### src/rtl/ahb_pkg.sv
// rtl/ahb_pkg.sv - shared types, error codes and address helpers for the AHB burst checker
//
// Purpose: transfer/burst encodings, checker FSM states, violation codes, and the
// beat-count and next-address functions used by ahb_addr_gen and ahb_burst_checker.
// Ports: none (package).

package ahb_pkg;

  typedef enum logic [1:0] {
    HTRANS_IDLE   = 2'd0,
    HTRANS_BUSY   = 2'd1,
    HTRANS_NONSEQ = 2'd2,
    HTRANS_SEQ    = 2'd3
  } htrans_t;

  typedef enum logic [2:0] {
    HBURST_SINGLE = 3'd0,
    HBURST_INCR   = 3'd1,
    HBURST_WRAP4  = 3'd2,
    HBURST_INCR4  = 3'd3,
    HBURST_WRAP8  = 3'd4,
    HBURST_INCR8  = 3'd5,
    HBURST_WRAP16 = 3'd6,
    HBURST_INCR16 = 3'd7
  } hburst_t;

  typedef enum logic {
    S_IDLE  = 1'b0,
    S_BURST = 1'b1
  } chk_state_t;

  localparam logic [2:0] ERR_SEQ_NO_BURST  = 3'd1;
  localparam logic [2:0] ERR_EARLY_TERM    = 3'd2;
  localparam logic [2:0] ERR_ADDR_MISMATCH = 3'd3;
  localparam logic [2:0] ERR_CTRL_CHANGE   = 3'd4;
  localparam logic [2:0] ERR_UNALIGNED     = 3'd5;
  localparam logic [2:0] ERR_SIZE_ILLEGAL  = 3'd6;
  localparam logic [2:0] ERR_BOUNDARY_1K   = 3'd7;

  // WRAP4/8/16 are the even non-zero encodings.
  function automatic logic is_wrap(input logic [2:0] burst);
    return (burst != HBURST_SINGLE) && !burst[0];
  endfunction

  // SINGLE and INCR both report 1; INCR length is open-ended.
  function automatic logic [4:0] burst_beats(input logic [2:0] burst);
    case (burst)
      HBURST_WRAP4, HBURST_INCR4:   return 5'd4;
      HBURST_WRAP8, HBURST_INCR8:   return 5'd8;
      HBURST_WRAP16, HBURST_INCR16: return 5'd16;
      default:                      return 5'd1;
    endcase
  endfunction

  // Largest wrap window is 16 beats x 128 bytes = 2 KB, so only the low 11 address
  // bits take part in wrapping. The result is 12 bits: bit 11 is the carry out of
  // an incrementing step, which the caller propagates into the upper address.
  function automatic logic [11:0] next_addr(input logic [10:0] addr,
                                            input logic [2:0]  size,
                                            input logic [2:0]  burst);
    logic [11:0] inc;
    logic [11:0] sum;
    logic [11:0] mask;
    inc  = 12'd1 << size;
    sum  = {1'b0, addr} + inc;
    mask = ({7'd0, burst_beats(burst)} << size) - 12'd1;
    if (is_wrap(burst)) begin
      return ({1'b0, addr} & ~mask) | (sum & mask);
    end
    return sum;
  endfunction

endpackage

### src/rtl/ahb_addr_gen.sv
// rtl/ahb_addr_gen.sv - combinational next-address generator for INCR and WRAP bursts
//
// Purpose: expected address of the beat following addr for a given size and burst.
// Ports:
//   addr      in  ADDR_W  current beat address
//   size      in  3       transfer size (2^size bytes)
//   burst     in  3       burst type
//   addr_next out ADDR_W  expected address of the next beat

module ahb_addr_gen
  import ahb_pkg::*;
#(
  parameter int ADDR_W = 32
) (
  input  logic [ADDR_W-1:0] addr,
  input  logic [2:0]        size,
  input  logic [2:0]        burst,
  output logic [ADDR_W-1:0] addr_next
);

  logic [11:0] low_next;

  assign low_next = next_addr(addr[10:0], size, burst);

  generate
    if (ADDR_W > 11) begin : g_upper
      localparam int UW = ADDR_W - 11;
      logic [UW-1:0] upper;
      // Wrap results never carry, so only incrementing bursts move the upper bits.
      assign upper     = addr[ADDR_W-1:11] + UW'(low_next[11]);
      assign addr_next = {upper, low_next[10:0]};
    end else begin : g_low_only
      assign addr_next = low_next[10:0];
    end
  endgenerate

endmodule

### config.mk
export PLATFORM = asap7
export DESIGN_NAME = ahb_addr_gen
export DESIGN_NICKNAME = d
export VERILOG_FILES = /design/src/rtl/ahb_pkg.sv /design/src/rtl/ahb_addr_gen.sv
export SDC_FILE = /design/constraint.sdc
export NUM_CORES = 1
export LEC_CHECK = 0
export ABC_AREA = 1
export CORE_MARGIN = 1.5
export CORE_UTILIZATION = 50
export CORNER = TC
export DETAILED_ROUTE_END_ITERATION = 10
export DONT_BUFFER_PORTS = 1
export MAX_ROUTING_LAYER = M5
export PLACE_DENSITY = 0.68
export SYNTH_ARGS = -nofsm -noshare
export SYNTH_HDL_FRONTEND = slang
export SYNTH_SLANG_ARGS = --single-unit
### constraint.sdc
# times in ps, capacitances in fF
create_clock -name vclk -period 480
set_clock_uncertainty 10 [all_clocks]
set_input_delay 48 -clock vclk [all_inputs]
set_output_delay 48 -clock vclk [all_outputs]
set_load 3 [all_outputs]
==> results of run 1 <==
==> layer usage <==
metal | vias up | global-route usage, %
M1 | 664 | -
M2 | 818 | 12.6
M3 | 118 | 10.2
M4 | 46 | 2.83
M5 | 0 | 2.68
M6 | 0 | -
M7 | - | -
==> cells in the mapped netlist, types with 4 or more instances <==
cell	n
NOR2x1_ASAP7_75t_R	17
XOR2x2_ASAP7_75t_R	27
AND2x2_ASAP7_75t_R	11
AND3x1_ASAP7_75t_R	11
NAND3x1_ASAP7_75t_R	7
AO21x1_ASAP7_75t_R	15
OAI21x1_ASAP7_75t_R	9
XOR2x1_ASAP7_75t_R	4
OA21x2_ASAP7_75t_R	6
AOI21x1_ASAP7_75t_R	9
INVx1_ASAP7_75t_R	29
NAND2x1_ASAP7_75t_R	18
NOR2x2_ASAP7_75t_R	6
==> report_power, final <==
part           switching (µW)  internal (µW)
sequential                  0              0
combinational            24.3           18.2
clock                       0              0
total                    24.3           18.2
==> through the flow <==
step | hold WS (ps) | instances | total power [µW]
2_1_floorplan | 99.0 | 208 | 43.9
3_3_place_gp | 100 | 255 | 43.0
3_5_place_dp | 100 | 255 | 43.1
4_1_cts | 101 | 255 | 43.1
5_1_grt | 101 | 255 | 44.6
6_report | 101 | 255 | 42.6
==> how the worst min path moves through the flow <==
stage	from	endpoint	cells past startpoint
global route	addr[20]	addr_next[20]	1
detailed placement	addr[20]	addr_next[20]	1
floorplan	addr[20]	addr_next[20]	1
finish	addr[20]	addr_next[20]	1
global placement	addr[20]	addr_next[20]	1
CTS	addr[20]	addr_next[20]	1
==> worst max-delay path, delay by kind of cell <==
family | cells | cell delay, ps
buf+inv | 1 | 23
simple gates | 5 | 142
compound gates | 2 | 46
xor+xnor | 2 | 71
==> cell families (layout without fill, tap and decap cells) <==
family / Yosys count / count (layout)
AO/OA/AOI/OAI: 46 / 46
XOR/XNOR: 33 / 33
adder cells (fa/ha/maj): 1 / 1
buffers and inverters: 36 / 33
AND/OR/NAND/NOR: 92 / 92
==> layout make-up <==
type               instances  area, µm²
well taps                 50       1.46
multi-input cells        172       21.2
fillers                  263       22.0
inverters                 33       1.62
==> impl_metrics.toml, run 1 <==
[placement]
preCtsSetupSlack_ps = 86.1
count_of_input_and_output_buffers = 0
gp_congestion = 0.600
post-dp-hpwl_um = 444
post_dp_cell_area_um2 = 24.3

[worst_setup_path]
slowest_delay_ps = 41
critical-path-slowest-cell = "XOR2x2_ASAP7_75t_R"
cp.arrival_ps = 335
required_worst_endpoint_ps = 422
cell_type_with_the_highest_occurrence_count_on_the_critical_path = "NOR2x2_ASAP7_75t_R"
cp_capture_type = "primary output"
worst-setup-path-type = "input port to primary output"
critical_path_peak_fanout = 12
setup.worst_path.start = "size[2]"
critPathLaunchType = "input port"
worstPathCellList = "INVx1, NOR2x2, XOR2x2, NOR2x2, AOI21x1, OAI21x1, NAND3x2, NOR3x2, AND2x4, XOR2x1"
critical_path_end = "addr_next[20]"

[synthesis]
syn_area_um2 = 23.6
netlist-cell-type-count = 33
yosysSeqAreaShare_pct = 0
post-synth-top-area-cell = "XOR2x2_ASAP7_75t_R"
syn_inst = 208
synthTopCellsByArea = "XOR2x2_ASAP7_75t_R, NAND2x1_ASAP7_75t_R, NOR2x1_ASAP7_75t_R"
yosys.area.top_type_share_pct = 18.3
synth_comb_area_leader = "simple AND/OR/NAND/NOR gates"
synth-simple-area-share_pct = 45.2
synthAdderAreaFrac_pct = 0.863
xor_xnor_share_of_the_synthesized_area_pct = 22.6
ys.warnings.count = 1
synth-compound-area-share_pct = 21.1
postSynthAreaPerCell_um2 = 0.114
mappedNetlistNets = 247

[floorplan]
die-width_um = 9.88
row_count = 25
design.portCount = 70
initial_core_utilization_pct = 51.1
die_area_um2 = 97.6
die_h_um = 9.88
core_area_um2 = 46.3

[clock_tree]
post-cts-setup-buffer-count = 0
cts.repair.resized = 0
hold_buffers = 0

[detailed_routing]
drcViolationCount = 0
via_total_after_detailed_routing = 1646
detail_route.vias_per_cell = 6.45
drt_first_pass_iters = 2
routed_wire_length_um = 475
detail_route.wl_per_cell_um = 1.86
maxUsedRoutingLayer = "M5"
m2Wirelength_um = 175
route.m3.wl_um = 193
dr.first_iter.drc_count = 32
drtAntennaViolNets = 0
m4RoutedLength_um = 59

[sta]
timing_hold_violations_final = 0
report.final.slew_viol_count = 0
timing_worst_slew_pin_value_ps = 76.9
maxClockFrequency_mhz = 2540
unrepaired_setup_endpoints_after_global_routing = "false"
max_slew_margin_pct = 76.0
final_critical_path_setup_slack_ps = 86.9
clock_period_minus_final_worst_setup_slack_ps = 393
tns_ps = 0
period_share_pct = 81.9
final-setup-viol-count = 0

[min_path]
min-delay-path-class = "input port to primary output"

[finish]
postLayoutCoreUtil_pct = 52.5
insertedDiodeCount = 0
finish.net_count = 246
final_layout_size_suffix_gt1_share_pct = 34.1
register_area_um2 = 0
most-common-layout-cells = "INVx1_ASAP7_75t_R, XOR2x2_ASAP7_75t_R, NAND2x1_ASAP7_75t_R"
layout.cell_area.non_filler_um2 = 24.3
area.growth.synth_to_final_pct = 2.83
most_common_cell_after_layout_fill_and_taps_aside = "INVx1_ASAP7_75t_R"
clock_buffer_count = 0
flops_and_latches = 0

[pwr]
leakage_uw = 0.0169
power_density_of_the_placed_cells_nw_per_um2 = 1750
vdd.ir_drop.worst_mv = 0.253

[grt]
grt_total_usage_pct = 7.50
wire_length_of_the_first_global_routing_pass_um = 752
grt_start_max_net_pins = 13
overflow = 0
number_of_global_route_vias_before_repair = 1563

[job]
maxcap_violations = 0

[outcome]
status = "complete, no violations"
Power figures use the tool's default switching activity.
==> inputs of run 2 (changes only) <==
- PLACE_DENSITY: 0.68 -> 0.7
- clock period: 480 -> 350 ps (I/O delays scaled with it)
==> run 2 against run 1 <==
  * Core utilization is 2.8 points higher
  * Critical path depth is 3 higher
  * Die area did not move
  * Non-clock buffer count grew 13
  * Power up 45%
  * Highest routed layer unchanged
  * Flip-flop and latch count stayed put
  * Critical endpoint is now addr_next[9]
  * Cell area grew 5.3%
  * Via count is 3.8% higher
  * Combinational power rose by 45%
  * Final cell count grew 5.1%
==> impl_metrics.toml, run 2 (synthesized netlist as in run 1, its figures left out) <==
[sta]
timing_worst_slew_pin_value_ps = 76.7
final-setup-viol-count = 0
clock_period_minus_final_worst_setup_slack_ps = 348
report.final.slew_viol_count = 0
period_share_pct = 99.5
timing_hold_violations_final = 0
unrepaired_setup_endpoints_after_global_routing = "true"
hold_slack_ps = 74.7
maxClockFrequency_mhz = 2870
max_slew_margin_pct = 76.0

[grt]
grt_total_usage_pct = 7.63
grtUsagem3_pct = 10.4
wire_length_of_the_first_global_routing_pass_um = 766
grt_start_max_net_pins = 13
busiest_layer_in_global_routing = "M2"
use_m4_pct = 2.79
number_of_global_route_vias_before_repair = 1656
grt.m2_usage_pct = 12.4
overflow = 0

[placement]
gp_congestion = 0.594
post-dp-hpwl_um = 451
dpl.cell_count = 263
post_dp_cell_area_um2 = 25.1
count_of_input_and_output_buffers = 0

[floorplan]
core_area_um2 = 46.3
die-width_um = 9.88
die_h_um = 9.88
die_area_um2 = 97.6
row_count = 25
initial_core_utilization_pct = 51.1
design.portCount = 70

[finish]
clock_buffer_count = 0
layout.cell_area.non_filler_um2 = 25.6
final_layout_size_suffix_gt1_share_pct = 39.4
layoutNonFillerInstCount = 268
final.fill_count = 269
register_area_um2 = 0
flops_and_latches = 0
insertedDiodeCount = 0
most-common-layout-cells = "INVx1_ASAP7_75t_R, XOR2x2_ASAP7_75t_R, NAND2x1_ASAP7_75t_R"
finish.net_count = 259
area.growth.synth_to_final_pct = 8.26

[detailed_routing]
via_total_after_detailed_routing = 1708
drtAntennaViolNets = 0
drcViolationCount = 0
detail_route.wl_per_cell_um = 1.81
dr.first_iter.drc_count = 47
routed_wire_length_um = 486
drt_first_pass_iters = 3
detail_route.vias_per_cell = 6.37

[worst_setup_path]
critical_path_peak_fanout = 9
worst-setup-path-type = "input port to primary output"
required_worst_endpoint_ps = 305
critPathLaunchType = "input port"
cp.arrival_ps = 303
cp_capture_type = "primary output"

[job]
maxcap_violations = 0

[clock_tree]
hold_buffers = 0

[pwr]
power_density_of_the_placed_cells_nw_per_um2 = 2410
power_uw = 61.8
vdd.ir_drop.worst_mv = 0.394
leakage_uw = 0.0191

[min_path]
min-delay-path-class = "input port to primary output"

[outcome]
status = "complete, no violations"
## run 2: what timing repair did
item,CTS,global route
endpoints found under the setup margin,0,6
setup buffers,0,5
gates resized for setup,0,3
## run 2: worst paths after layout
kind,depth (start not counted),to,slack [ps],start
max,13,addr_next[9],2,size[1]
min,1,addr_next[20],75,addr[20]
## run 2: worst max-delay path, cell delays in order
cell and delay (ps):
NOR2x2_ASAP7_75t_R 10, NAND2x1_ASAP7_75t_R 14, XOR2x2_ASAP7_75t_R 39, INVx2_ASAP7_75t_R 12, NOR2x1_ASAP7_75t_R 15, NAND2x1_ASAP7_75t_R 11, OAI21x1_ASAP7_75t_R 23, BUFx3_ASAP7_75t_R 24
BUFx3_ASAP7_75t_R 16, INVx1_ASAP7_75t_R 7, AO21x1_ASAP7_75t_R 25, OR3x1_ASAP7_75t_R 31, XNOR2x2_ASAP7_75t_R 35
## run 2: cell type report
type               instances  area, µm²  area share [%]
inverters                 33       1.65            6.44
well taps                 50       1.46            5.69
multi-input cells        172       21.4            83.4
repair buffers            13       1.14            4.44
## run 2: metal layers
layer  routed length, µm  part of all wire (%)
M4                    57                    12
M7                     0                     0
M3                   196                    40
M6                     0                     0
M5                    60                    12
M2                   171                    35
## run 2: power breakdown
| group | internal (µW) | switching, µW | leakage (µW) |
|---|---|---|---|
| logic | 27.7 | 34.1 | 0.0191 |
| registers | 0 | 0 | 0 |
| clock network | 0 | 0 | 0 |
## run 2: stage by stage
| stage | setup TNS, ps | util (%) | worst slack [ps] |
|---|---|---|---|
| 2_1_floorplan | -54.4 | - | -11.1 |
| 3_3_place_gp | 0 | 54.2 | 8.39 |
| 3_5_place_dp | 0 | 54.2 | 6.15 |
| 4_1_cts | 0 | 54.2 | 5.60 |
| 5_1_grt | -18.3 | 55.3 | -6.74 |
| 6_report | 0 | 55.3 | 1.80 |
==> inputs of run 3 (changes only) <==
- CORE_ASPECT_RATIO: default -> 0.5
==> run 3 against run 2 <==
  * Worst hold slack worse by 0.20 ps
  * Sequential share of layout area unchanged
  * Global-route usage down 0.11 points
  * Cell area down 1.7%
  * Core utilization up 1.4 points
  * Via count up 1.3%
  * Die area up 2.6%
  * Maximum frequency up 1.3%
  * Power down 0.43%
  * Largest cell class unchanged
  * Largest power group unchanged
==> impl_metrics.toml, run 3 (synthesized netlist as in run 1, its figures left out) <==
[grt]
grtUsagem3_pct = 10.8
grt_total_usage_pct = 7.52
number_of_global_route_vias_before_repair = 1689
use_m4_pct = 3.98
grt_start_max_net_pins = 13
busiest_layer_in_global_routing = "M2"
overflow = 0
grt.m2_usage_pct = 11.1
wire_length_of_the_first_global_routing_pass_um = 772

[finish]
most_common_cell_after_layout_fill_and_taps_aside = "INVx1_ASAP7_75t_R"
register_area_um2 = 0
most-common-layout-cells = "INVx1_ASAP7_75t_R, XOR2x2_ASAP7_75t_R, NAND2x1_ASAP7_75t_R"
final_layout_size_suffix_gt1_share_pct = 39.0
postLayoutCoreUtil_pct = 56.8
area.growth.synth_to_final_pct = 6.47
flops_and_latches = 0
clock_buffer_count = 0
insertedDiodeCount = 0
finish.net_count = 259
final.fill_count = 252

[floorplan]
initial_core_utilization_pct = 53.3
core_area_um2 = 44.4
die_area_um2 = 100
design.portCount = 70
die-width_um = 12.7
die_h_um = 7.86
row_count = 17

[sta]
maxClockFrequency_mhz = 2910
report.final.slew_viol_count = 0
clock_period_minus_final_worst_setup_slack_ps = 344
final-setup-viol-count = 0
max_slew_margin_pct = 76.0
period_share_pct = 98.2
unrepaired_setup_endpoints_after_global_routing = "true"
tns_ps = 0
timing_worst_slew_pin_value_ps = 76.9
timing_hold_violations_final = 0

[worst_setup_path]
required_worst_endpoint_ps = 305
critical_path_peak_fanout = 12
worst_path_dominant_cell_family = "simple AND/OR/NAND/NOR gates"
cp_capture_type = "primary output"
cell_type_with_the_highest_occurrence_count_on_the_critical_path = "NOR2x2_ASAP7_75t_R"
critical_path.n_buffers_inverters = 1
critical-path-slowest-cell = "XOR2x2_ASAP7_75t_R"
slowest_delay_ps = 38
worst-setup-path-type = "input port to primary output"
cp.arrival_ps = 299
critPathLaunchType = "input port"
worstPathCellList = "INVx1, NOR2x2, XOR2x2, NOR2x2, AOI21x1, OAI21x1, NAND3x2, NOR3x2, AND2x4, XOR2x1"

[detailed_routing]
drtAntennaViolNets = 0
drt_first_pass_iters = 2
dr.first_iter.drc_count = 33
detail_route.wl_per_cell_um = 1.92
routed_wire_length_um = 485
detail_route.vias_per_cell = 6.87
via_total_after_detailed_routing = 1731
drcViolationCount = 0

[placement]
post-dp-hpwl_um = 447
count_of_input_and_output_buffers = 0
gp_congestion = 0.625

[pwr]
vdd.ir_drop.worst_mv = 0.747
leakage_uw = 0.0193
power_density_of_the_placed_cells_nw_per_um2 = 2440

[clock_tree]
hold_buffers = 0

[job]
maxcap_violations = 0

[outcome]
status = "complete, no violations"

[min_path]
min-delay-path-class = "input port to primary output"
==> run 3: layer usage <==
| layer | up-vias | wire [µm] |
|---|---|---|
| M6 | 0 | 0 |
| M7 | - | 0 |
| M3 | 149 | 193 |
| M1 | 689 | - |
| M5 | 0 | 46 |
| M4 | 32 | 87 |
| M2 | 861 | 158 |
==> run 3: path summary, 6_finish.rpt <==
check,from,endpoint,cells past startpoint
min,addr[20],addr_next[20],1
max,size[2],addr_next[20],10
==> run 3: layout make-up <==
cell class	instances	area, µm²	share of cell area [%]
repair buffers	13	1.20	4.75
multi-input cells	172	21.4	84.8
inverters	33	1.63	6.49
well taps	34	0.991	3.94
==> run 3: where the power goes <==
| group | switching, µW | internal, µW |
|---|---|---|
| registers | 0 | 0 |
| clock network | 0 | 0 |
| logic | 34.1 | 27.5 |
| total | 34.1 | 27.5 |
==> run 3: timing repair <==
item	4_1_cts	5_1_grt
resized for setup	0	3
setup buffers	0	4
setup endpoints to repair	0	10
==> run 3: per-stage QoR <==
step           cells  setup slack [ps]  area (µm²)  hold slack [ps]  power [µW]
2_1_floorplan    208             -11.1        23.7             73.0        60.2
3_3_place_gp     248              6.51        24.7             74.5        61.3
3_5_place_dp     248              3.29        24.7             74.3        61.5
4_1_cts          248              3.03        24.7             74.4        61.6
5_1_grt          252             -6.23        25.2             75.0        64.3
6_report         252              6.21        25.2             74.5        61.6
